**src/rtl/melody_seq.sv**
```systemverilog
// -----------------------------------------------------------------------------
// melody_seq
//   Note sequencer feeding the note_bin input of the DDS tone generator.
//   Steps through a fixed 42-entry melody ROM (six phrases of seven notes).
//   Each entry is held for units*TICK_DIV clock cycles.
//
//   Optional feature: define NOTE_GAP_EN to insert a rest of GAP_CYC cycles
//   (note_bin = 0) after every note. Without it, notes are played legato, the
//   GAP state is absent and GAP_CYC is unused.
//
// Parameters
//   TICK_DIV : clk cycles per beat unit (>= 1, 2*TICK_DIV < 2^32)
//   GAP_CYC  : rest cycles after each note (NOTE_GAP_EN only, >= 1)
//
// Ports
//   clk      : system clock
//   rst      : asynchronous active-high reset
//   start    : begin playback from entry 0 (honoured only when idle)
//   stop     : abort playback (stop wins over start)
//   note_bin : note code to the DDS, 0 = silence, 1..7 = scale degree
//   busy     : high while a song is in progress
//   done     : one-cycle pulse when the last entry completes normally
//   idx      : current ROM entry index, 0..41
// All outputs come straight from flops.
// -----------------------------------------------------------------------------
module melody_seq #(
    parameter int unsigned TICK_DIV = 1000000,
    parameter int unsigned GAP_CYC  = 50000
) (
    input  logic       clk,
    input  logic       rst,
    input  logic       start,
    input  logic       stop,
    output logic [2:0] note_bin,
    output logic       busy,
    output logic       done,
    output logic [5:0] idx
);

    // Elaboration-time parameter sanity checks.
    generate
        if (TICK_DIV < 1) begin : g_bad_tick
            $error("melody_seq: TICK_DIV must be >= 1");
        end
        if (GAP_CYC < 1) begin : g_bad_gap
            $error("melody_seq: GAP_CYC must be >= 1");
        end
    endgenerate

    localparam logic [5:0] LAST_IDX = 6'd41;

    // Terminal counts for one- and two-unit notes.
    localparam logic [31:0] TC_ONE = 32'(TICK_DIV - 1);
    localparam logic [31:0] TC_TWO = 32'((2 * TICK_DIV) - 1);
`ifdef NOTE_GAP_EN
    localparam logic [31:0] TC_GAP = 32'(GAP_CYC - 1);
`endif

    // Entry format {note[2:0], units[1:0]}; phrase order A B C C A B.
    localparam logic [4:0] ROM [0:41] = '{
        {3'd1, 2'd1}, {3'd1, 2'd1}, {3'd5, 2'd1}, {3'd5, 2'd1}, {3'd6, 2'd1}, {3'd6, 2'd1}, {3'd5, 2'd2},
        {3'd4, 2'd1}, {3'd4, 2'd1}, {3'd3, 2'd1}, {3'd3, 2'd1}, {3'd2, 2'd1}, {3'd2, 2'd1}, {3'd1, 2'd2},
        {3'd5, 2'd1}, {3'd5, 2'd1}, {3'd4, 2'd1}, {3'd4, 2'd1}, {3'd3, 2'd1}, {3'd3, 2'd1}, {3'd2, 2'd2},
        {3'd5, 2'd1}, {3'd5, 2'd1}, {3'd4, 2'd1}, {3'd4, 2'd1}, {3'd3, 2'd1}, {3'd3, 2'd1}, {3'd2, 2'd2},
        {3'd1, 2'd1}, {3'd1, 2'd1}, {3'd5, 2'd1}, {3'd5, 2'd1}, {3'd6, 2'd1}, {3'd6, 2'd1}, {3'd5, 2'd2},
        {3'd4, 2'd1}, {3'd4, 2'd1}, {3'd3, 2'd1}, {3'd3, 2'd1}, {3'd2, 2'd1}, {3'd2, 2'd1}, {3'd1, 2'd2}
    };

`ifdef NOTE_GAP_EN
    typedef enum logic [1:0] {
        IDLE = 2'd0,
        PLAY = 2'd1,
        GAP  = 2'd2
    } state_t;
`else
    typedef enum logic [1:0] {
        IDLE = 2'd0,
        PLAY = 2'd1
    } state_t;
`endif

    state_t      state_reg;
    logic [31:0] cnt_reg;

    // Look-ups for the current entry and the one after it. next_idx is only
    // used when idx < 41, so it always addresses a valid entry.
    logic [5:0]  next_idx;
    logic [4:0]  cur_entry;
    logic [4:0]  next_entry;
    logic [31:0] play_tc;
    logic        is_last;

    always_comb begin
        next_idx   = idx + 6'd1;
        cur_entry  = ROM[idx];
        next_entry = ROM[next_idx];
        play_tc    = (cur_entry[1:0] == 2'd2) ? TC_TWO : TC_ONE;
        is_last    = (idx == LAST_IDX);
    end

    always_ff @(posedge clk or posedge rst) begin
        if (rst) begin
            state_reg <= IDLE;
            cnt_reg   <= 32'd0;
            idx       <= 6'd0;
            note_bin  <= 3'd0;
            busy      <= 1'b0;
            done      <= 1'b0;
        end else begin
            done <= 1'b0;
            case (state_reg)
                IDLE: begin
                    if (start && !stop) begin
                        state_reg <= PLAY;
                        cnt_reg   <= 32'd0;
                        idx       <= 6'd0;
                        note_bin  <= ROM[0][4:2];
                        busy      <= 1'b1;
                    end
                end

                PLAY: begin
                    if (stop) begin
                        state_reg <= IDLE;
                        cnt_reg   <= 32'd0;
                        idx       <= 6'd0;
                        note_bin  <= 3'd0;
                        busy      <= 1'b0;
                    end else if (cnt_reg == play_tc) begin
                        cnt_reg <= 32'd0;
`ifdef NOTE_GAP_EN
                        // Every note, including the last, is followed by a rest.
                        state_reg <= GAP;
                        note_bin  <= 3'd0;
`else
                        if (is_last) begin
                            state_reg <= IDLE;
                            idx       <= 6'd0;
                            note_bin  <= 3'd0;
                            busy      <= 1'b0;
                            done      <= 1'b1;
                        end else begin
                            idx      <= next_idx;
                            note_bin <= next_entry[4:2];
                        end
`endif
                    end else begin
                        cnt_reg <= cnt_reg + 32'd1;
                    end
                end

`ifdef NOTE_GAP_EN
                GAP: begin
                    if (stop) begin
                        state_reg <= IDLE;
                        cnt_reg   <= 32'd0;
                        idx       <= 6'd0;
                        note_bin  <= 3'd0;
                        busy      <= 1'b0;
                    end else if (cnt_reg == TC_GAP) begin
                        cnt_reg <= 32'd0;
                        if (is_last) begin
                            state_reg <= IDLE;
                            idx       <= 6'd0;
                            busy      <= 1'b0;
                            done      <= 1'b1;
                        end else begin
                            state_reg <= PLAY;
                            idx       <= next_idx;
                            note_bin  <= next_entry[4:2];
                        end
                    end else begin
                        cnt_reg <= cnt_reg + 32'd1;
                    end
                end
`endif

                default: begin
                    state_reg <= IDLE;
                    cnt_reg   <= 32'd0;
                    idx       <= 6'd0;
                    note_bin  <= 3'd0;
                    busy      <= 1'b0;
                end
            endcase
        end
    end

endmodule

```
**config.mk**
```make
export PLATFORM = asap7
export DESIGN_NAME = melody_seq
export DESIGN_NICKNAME = d
export VERILOG_FILES = /design/src/rtl/melody_seq.sv
export SDC_FILE = /design/constraint.sdc
export NUM_CORES = 1
export LEC_CHECK = 0
export BUFFER_PORTS_ARGS = -buffer_cell BUFx2_ASAP7_75t_R
export CAP_MARGIN = 20
export CORE_ASPECT_RATIO = 0.9
export CORE_MARGIN = 1
export CORE_UTILIZATION = 40
export CORNER = BC
export DETAILED_ROUTE_END_ITERATION = 10
export HOLD_SLACK_MARGIN = 12.0
export SETUP_SLACK_MARGIN = 5.0
export SYNTH_ARGS = -nofsm -noshare
export SYNTH_HDL_FRONTEND = slang
export SYNTH_SLANG_ARGS = --single-unit
export TNS_END_PERCENT = 50
```
**constraint.sdc**
```tcl
# times in ps, capacitances in fF
create_clock -name clk -period 240 [get_ports clk]
set_input_delay 24 -clock clk [delete_from_list [all_inputs] [get_ports clk]]
set_output_delay 24 -clock clk [all_outputs]
set_load 5 [all_outputs]
```
==> flow_summary_export.csv, run 1 <==
group,metric,value,unit
job,maxCapViolations,0,
setup_path,crit_family,"simple AND/OR/NAND/NOR gates",
global_routing,grt_max_degree,44,
logic_synthesis,avgSynthCellArea,0.1380,sq um
floorplanning,dieHeight,11.54,um
logic_synthesis,netlist_instances,293,
clock_network,clockBufferDepth,2,
logic_synthesis,synth_flop_cell,"DFFASRHQNx1",
min_path,hold_class,"in -> reg",
setup_path,path_buf_inv,1,
min_path,hp-start,"start",
final_layout,layout.cells.non_filler,473,
sta,hold_viol,0,
route,drcViolationCount,0,
floorplanning,initial_utilization,40.64,%
clock_network,clk_pin_slew_worst_paths,30,ps
floorplanning,die_width,12.60,um
logic_synthesis,yosys.cell_types.count,31,
setup_path,r2r_start,"cnt_reg[2]",
setup_path,critPathKind,"reg -> reg",
floorplanning,io_pins,15,
logic_synthesis,yosysTopAreaCellShare,40.30,%
sta,drv_slew,0,
run_status,violations,"setup timing",
final_layout,syn_to_final_growth,25.05,%
global_routing,grt_pass1_wl,1267,um
run_status,status,"finished, violations left",
power_and_ir_drop,p_per_area,7822,nW/um^2
route,routed_wl,770,um
setup_path,end_kind,"register",
logic_synthesis,yosys-top-cells-count,"DFFASRHQNx1 (43), INVx1 (28), OR3x1 (22), AND3x1 (20), AO21x1 (20)",
route,antenna_left,0,
placed_design,place_congestion,0.5400,
placed_design,place_inst,454,
logic_synthesis,ys_ff_latch,43,
final_layout,n_antenna_cell,0,
route,drtIter0Drc,99,
sta,skew,4.692,ps
sta,grt_setup_unrepaired,"true",
logic_synthesis,ys_warn_count,1,
min_path,holdPathEnd,"busy",
setup_path,startpoint_type,"register",
clock_network,cts-buffers-inserted,5,
sta,setup_viol,30,
floorplanning,dieArea,145.4,sq um
min_path,hold_depth,4,
power_and_ir_drop,leakage,29.85,nW
setup_path,rr_worst_depth,8,
route,wl_m2,349,um
setup_path,r2r_slack,-14,ps
route,wire_per_inst,1.628,um
logic_synthesis,ys_seq_area_share,40.30,%
clock_network,clkSinkCount,43,
logic_synthesis,synth_area_leaders,"DFFASRHQNx1 (40%), OAI21x1 (5.2%), OR3x1 (4.8%)",
setup_path,worstPathRequired,269,ps
sta,final.setup.worst_slack,-13.66,ps
logic_synthesis,synth_top_area_cell,"DFFASRHQNx1",
setup_path,path_cells,"OR4x1 -> OR5x1 -> OR5x1 -> OR4x1 -> OA211x2 -> BUFx6f -> NAND2x1 -> OA21x2",
clock_network,clockRootBuffer,"BUFx2",
global_routing,grt_usage,6.590,%
setup_path,crit_arrival,283,ps
final_layout,largest_reg_flops,32,
logic_synthesis,async_reset_ff_share,100.0,%
floorplanning,row_count,35,
global_routing,grt_pass1_vias,2696,
sta,max_freq,3942,MHz
placed_design,dpl.hpwl,567.6,um
floorplanning,core_area,99.51,sq um
route,wl_m3,353,um
clock_network,cts_tree,"done",
route,via_count,3074,
global_routing,grt_remaining_overflow,0,
clock_network,insertion_delay,42,ps
power_and_ir_drop,peakVddDrop,2.584,mV
sta,fin_crit_sh,105.7,%
final_layout,finish.net_count,406,
logic_synthesis,synth.most_common_cell,"DFFASRHQNx1",
setup_path,slowest_stage,"DFFASRHQNx1",
power_and_ir_drop,total_power,0.0003956,W
setup_path,path_max_fanout,5,
setup_path,timing.rr.end,"note_bin[1]",
route,vias_per_cell,6.499,
placed_design,io_buffer_count,14,
sta,relSlewSlack,68.80,%
logic_synthesis,netlist_area,40.45,sq um
setup_path,critPathMaxStageDelay,47,ps
sta,worstMarginPinSlew,99.83,ps
final_layout,layout-drive-gt1-share,34.49,%
route,wl_m4,54,um
sta,fin_crit,253.7,ps
clock_network,h-tree-depth,2,
route,dr.pass1.iters,4,
[worst max-delay path by stage]
| stage | from | endpoint | cells after the start |
|---|---|---|---|
| finish | cnt_reg[2] | note_bin[1] | 8 |
| global route | cnt_reg[3] | note_bin[1] | 8 |
| CTS | cnt_reg[1] | idx[3] | 8 |
| detailed placement | cnt_reg[3] | cnt_reg[22] | 8 |
| global placement | cnt_reg[3] | cnt_reg[22] | 8 |
| floorplan | cnt_reg[0] | note_bin[0] | 8 |
[power breakdown]
part / switching (W) / internal [W] / total, W
clock network: 0.0000958 / 0.0000625 / 0.000158
logic: 0.0000452 / 0.0000301 / 0.0000753
registers: 0.00000318 / 0.000159 / 0.000162
[metal layers]
metal	part of all wire [%]	GRT usage [%]	vias to the layer above
M2	45	17.49	1712
M4	7.0	1.593	16
M5	1.6	1.633	0
M1	-	-	1208
M7	0	0	-
M3	46	11.70	138
M6	0	0	0
[cell families (layout without fill, tap and decap cells)]
| family | count (synthesis) | in the layout | share of synthesized area, % |
|---|---|---|---|
| AO/OA/AOI/OAI | 73 | 73 | 20.44 |
| XOR/XNOR | 10 | 10 | 3.965 |
| buffers and inverters | 47 | 115 | 6.885 |
| flip-flops | 43 | 43 | 40.30 |
| other | 1 | 43 | 0.1081 |
| AND/OR/NAND/NOR | 119 | 119 | 28.30 |
[layout make-up]
type	count	area, sq um
fillers	538	48.93
multi-input cells	202	21.33
flip-flops and latches	43	16.30
repair buffers	79	7.028
well taps	70	2.041
tie cells	43	1.881
inverters	28	1.225
clock buffers	6	0.5978
clock inverters	2	0.1750
[cell usage in the layout (no fill, tap or decap), types with 2 or more instances in the layout]
cell	n
OA21x2	11
XNOR2x2	4
AND4x1	8
TIEHIx1	43
AOI21x1	5
OR3x1	21
XOR2x2	6
OR5x1	8
OR4x1	9
OAI21x1	18
OR2x2	10
NAND2x1	19
DFFASRHQNx1	43
NOR2x1	11
INVx4	2
OA211x2	9
BUFx2	23
BUFx6f	6
INVx1	28
AND3x1	20
AND5x1	3
AO22x1	2
AOI211x1	3
AO21x1	20
AND2x4	8
BUFx3	54
[timing repair]
item | in CTS | in global routing
endpoints found under the setup margin | 36 | 37
setup buffers | 5 | 2
hold endpoints to repair | 14 | 0
pin swaps | 3 | 7
hold buffers | 4 | 0
gates resized for setup | 1 | 1
[metrics by stage]
stage	hold slack, ps	setup TNS, ps	cell area, sq um	worst slack [ps]	util [%]
2_1_floorplan	35.30	-418.5	42.47	-21.07	-
3_3_place_gp	39.47	-168.7	48.80	-10.27	49.04
3_5_place_dp	40.37	-193.0	48.80	-11.50	49.04
4_1_cts	13.71	-267.2	50.37	-13.13	50.62
5_1_grt	13.65	-420.5	50.58	-17.23	50.83
6_report	14.69	-292.2	50.58	-13.66	50.83
[tightest hold or removal path: stages]
cell      delay, ps
BUFx2            10
BUFx2            12
INVx1            10
AOI211x1         15
No activity file was read; power rests on OpenSTA's default activity.
==> run 2: changes to the inputs <==
- CORE_UTILIZATION: 40 -> 43
==> run 2 against run 1 <==
Against the previous run:
- the flow still finishes with violations (setup timing)
- total power increased by 0.15%
- flip-flop and latch count unchanged
- maximum frequency increased by 2.3%
- global-route usage increased by 0.62 points
- sequential share of layout area about the same
- count of clock-buffer cells in the layout increased by 1
- first-iteration DRC count decreased by 6.1%
- clock power about the same
- sequential power about the same
- combinational power decreased by 2%
- worst hold slack improved by 0.94 ps
- cell count decreased by 0.85%
- largest cell class unchanged
- largest power group unchanged
- highest routed layer unchanged
==> flow_summary_export.csv, run 2 (synthesis results as in run 1) <==
group,metric,value,unit
power_and_ir_drop,power.switching,0.0001408,W
power_and_ir_drop,comb_power_share,18.6,%
placed_design,place_congestion,0.5413,
setup_path,rr_worst_depth,8,
floorplanning,die_width,12.22,um
placed_design,io_buffer_count,14,
setup_path,slowest_stage,"DFFASRHQNx1",
final_layout,layout.cells.non_filler,469,
final_layout,mostFrequentLayoutCell,"BUFx3",
sta,final.setup.worst_slack,-8.024,ps
floorplanning,io_pins,15,
global_routing,grt_remaining_overflow,0,
min_path,hp-start,"start",
clock_network,clockRootBuffer,"BUFx2",
power_and_ir_drop,leakage,30.21,nW
setup_path,end_kind,"register",
sta,fin_crit,248.0,ps
sta,hold_viol,0,
final_layout,finish.net_count,406,
sta,setup_viol,35,
final_layout,layout-drive-gt1-share,34.74,%
power_and_ir_drop,p_per_area,7829,nW/um^2
job,maxCapViolations,0,
setup_path,r2r_slack,-8,ps
final_layout,n_antenna_cell,0,
sta,whs,15.63,ps
min_path,hold_class,"in -> reg",
route,routed_wl,794,um
setup_path,worstPathRequired,277,ps
run_status,violations,"setup timing",
setup_path,path_cells,"OR4x1 -> OR5x1 -> OR5x1 -> OR4x1 -> OA211x2 -> BUFx6f -> AO21x1 -> AO21x1",
floorplanning,dieArea,136.9,sq um
power_and_ir_drop,total_power,0.0003962,W
setup_path,timing.rr.end,"idx[1]",
min_path,holdPathEnd,"busy",
sta,max_freq,4032,MHz
power_and_ir_drop,p_clk_share,40.3,%
global_routing,grt_usage,7.214,%
route,drcViolationCount,0,
sta,relSlewSlack,65.75,%
sta,skew,4.828,ps
setup_path,path_max_fanout,6,
global_routing,grt_pass1_wl,1293,um
sta,grt_setup_unrepaired,"true",
global_routing,grt_pass1_vias,2773,
run_status,status,"finished, violations left",
sta,tns,-146.9,ps
floorplanning,dieHeight,11.20,um
clock_network,clockBufferDepth,2,
global_routing,grt_max_degree,44,
floorplanning,row_count,33,
setup_path,cp.depth,8,
setup_path,r2r_start,"cnt_reg[1]",
clock_network,cts_tree,"done",
route,via_count,3116,
sta,fin_crit_sh,103.3,%
setup_path,critPathKind,"reg -> reg",
floorplanning,initial_utilization,44.71,%
final_layout,largest_reg_flops,32,
power_and_ir_drop,peakVddDrop,2.882,mV
sta,drv_slew,0,
power_and_ir_drop,p_seq_share,41.1,%
clock_network,insertion_delay,41,ps
placed_design,place_inst,449,
setup_path,path_buf_inv,1,
route,vias_per_cell,6.644,
placed_design,dpl.hpwl,582.2,um
clock_network,clk_pin_slew_worst_paths,31,ps
min_path,hold_depth,4,
setup_path,crit_family,"simple AND/OR/NAND/NOR gates",
sta,worstMarginPinSlew,109.6,ps
route,antenna_left,0,
final_layout,syn_to_final_growth,25.13,%
clock_network,clkSinkCount,43,
clock_network,cts-buffers-inserted,5,
route,wire_per_inst,1.693,um
power_and_ir_drop,p_sw_share,35.52,%
setup_path,crit_arrival,285,ps
clock_network,h-tree-depth,2,
floorplanning,core_area,90.45,sq um
setup_path,startpoint_type,"register",
route,dr.pass1.iters,2,
final_layout,layout_common_cells,"BUFx3 (53), DFFASRHQNx1 (43), TIEHIx1 (43)",
setup_path,cp-startpoint,"cnt_reg[1]",
power_and_ir_drop,p_int,0.0002554,W
route,drtIter0Drc,93,
setup_path,critPathMaxStageDelay,48,ps
[run 2: area by class of cell]
type	instances	area [sq um]
Multi-Input combinational cell	202	21.43
Clock buffer	7	0.7144
Timing Repair Buffer	79	7.042
Clock inverter	1	0.08748
Tie cell	43	1.881
Tap cell	66	1.925
Sequential cell	43	16.30
Inverter	28	1.225
Fill cell	506	39.85
[run 2: how the worst max path moves through the flow]
stage / to / slack (ps)
final: idx[1] / -8
after global routing: idx[3] / -14
after CTS: note_bin[0] / -7
after detailed placement: note_bin[0] / -15
after global placement: note_bin[1] / -12
after floorplan: note_bin[0] / -21
[run 2: metal layers]
layer  GRT usage, %  vias to the layer above  wire length (um)
M7                0                        -                 0
M6                0                        0                 0
M5            1.199                        0                11
M4            1.604                       15                64
M3            13.44                      147               377
M2            18.96                     1746               341
M1                -                     1208                 -
[run 2: tightest hold or removal path, cell delays in order]
cell and delay (ps):
BUFx2 11, BUFx2 12, INVx1 10, AOI211x1 15
[run 2: power groups by stage]
stage / logic [W] / registers, W / clock network [W]
detailed placement: 0.0000685 / 0.000167 / 0
CTS: 0.0000739 / 0.000163 / 0.000163
floorplan: 0.0000523 / 0.000169 / 0
global route: 0.0000775 / 0.000163 / 0.000170
global placement: 0.0000680 / 0.000167 / 0
finish: 0.0000736 / 0.000163 / 0.000160
[run 2: repair_timing]
| item | in CTS | in global routing |
|---|---|---|
| pin swaps | 15 | 5 |
| setup buffers | 7 | 0 |
| resized for setup | 4 | 2 |
| hold buffers | 4 | 0 |
| hold endpoints to repair | 19 | 0 |
| setup endpoints to repair | 37 | 38 |
| cloned | 1 | 0 |
[run 2: per-stage QoR]
| stage | util, % | cell area (sq um) | setup slack (ps) |
|---|---|---|---|
| floorplan | - | 42.47 | -21.07 |
| global placement | 53.72 | 48.60 | -11.85 |
| detailed placement | 53.72 | 48.60 | -15.19 |
| CTS | 55.88 | 50.55 | -6.806 |
| global route | 55.95 | 50.61 | -14.06 |
| finish | 55.95 | 50.61 | -8.024 |
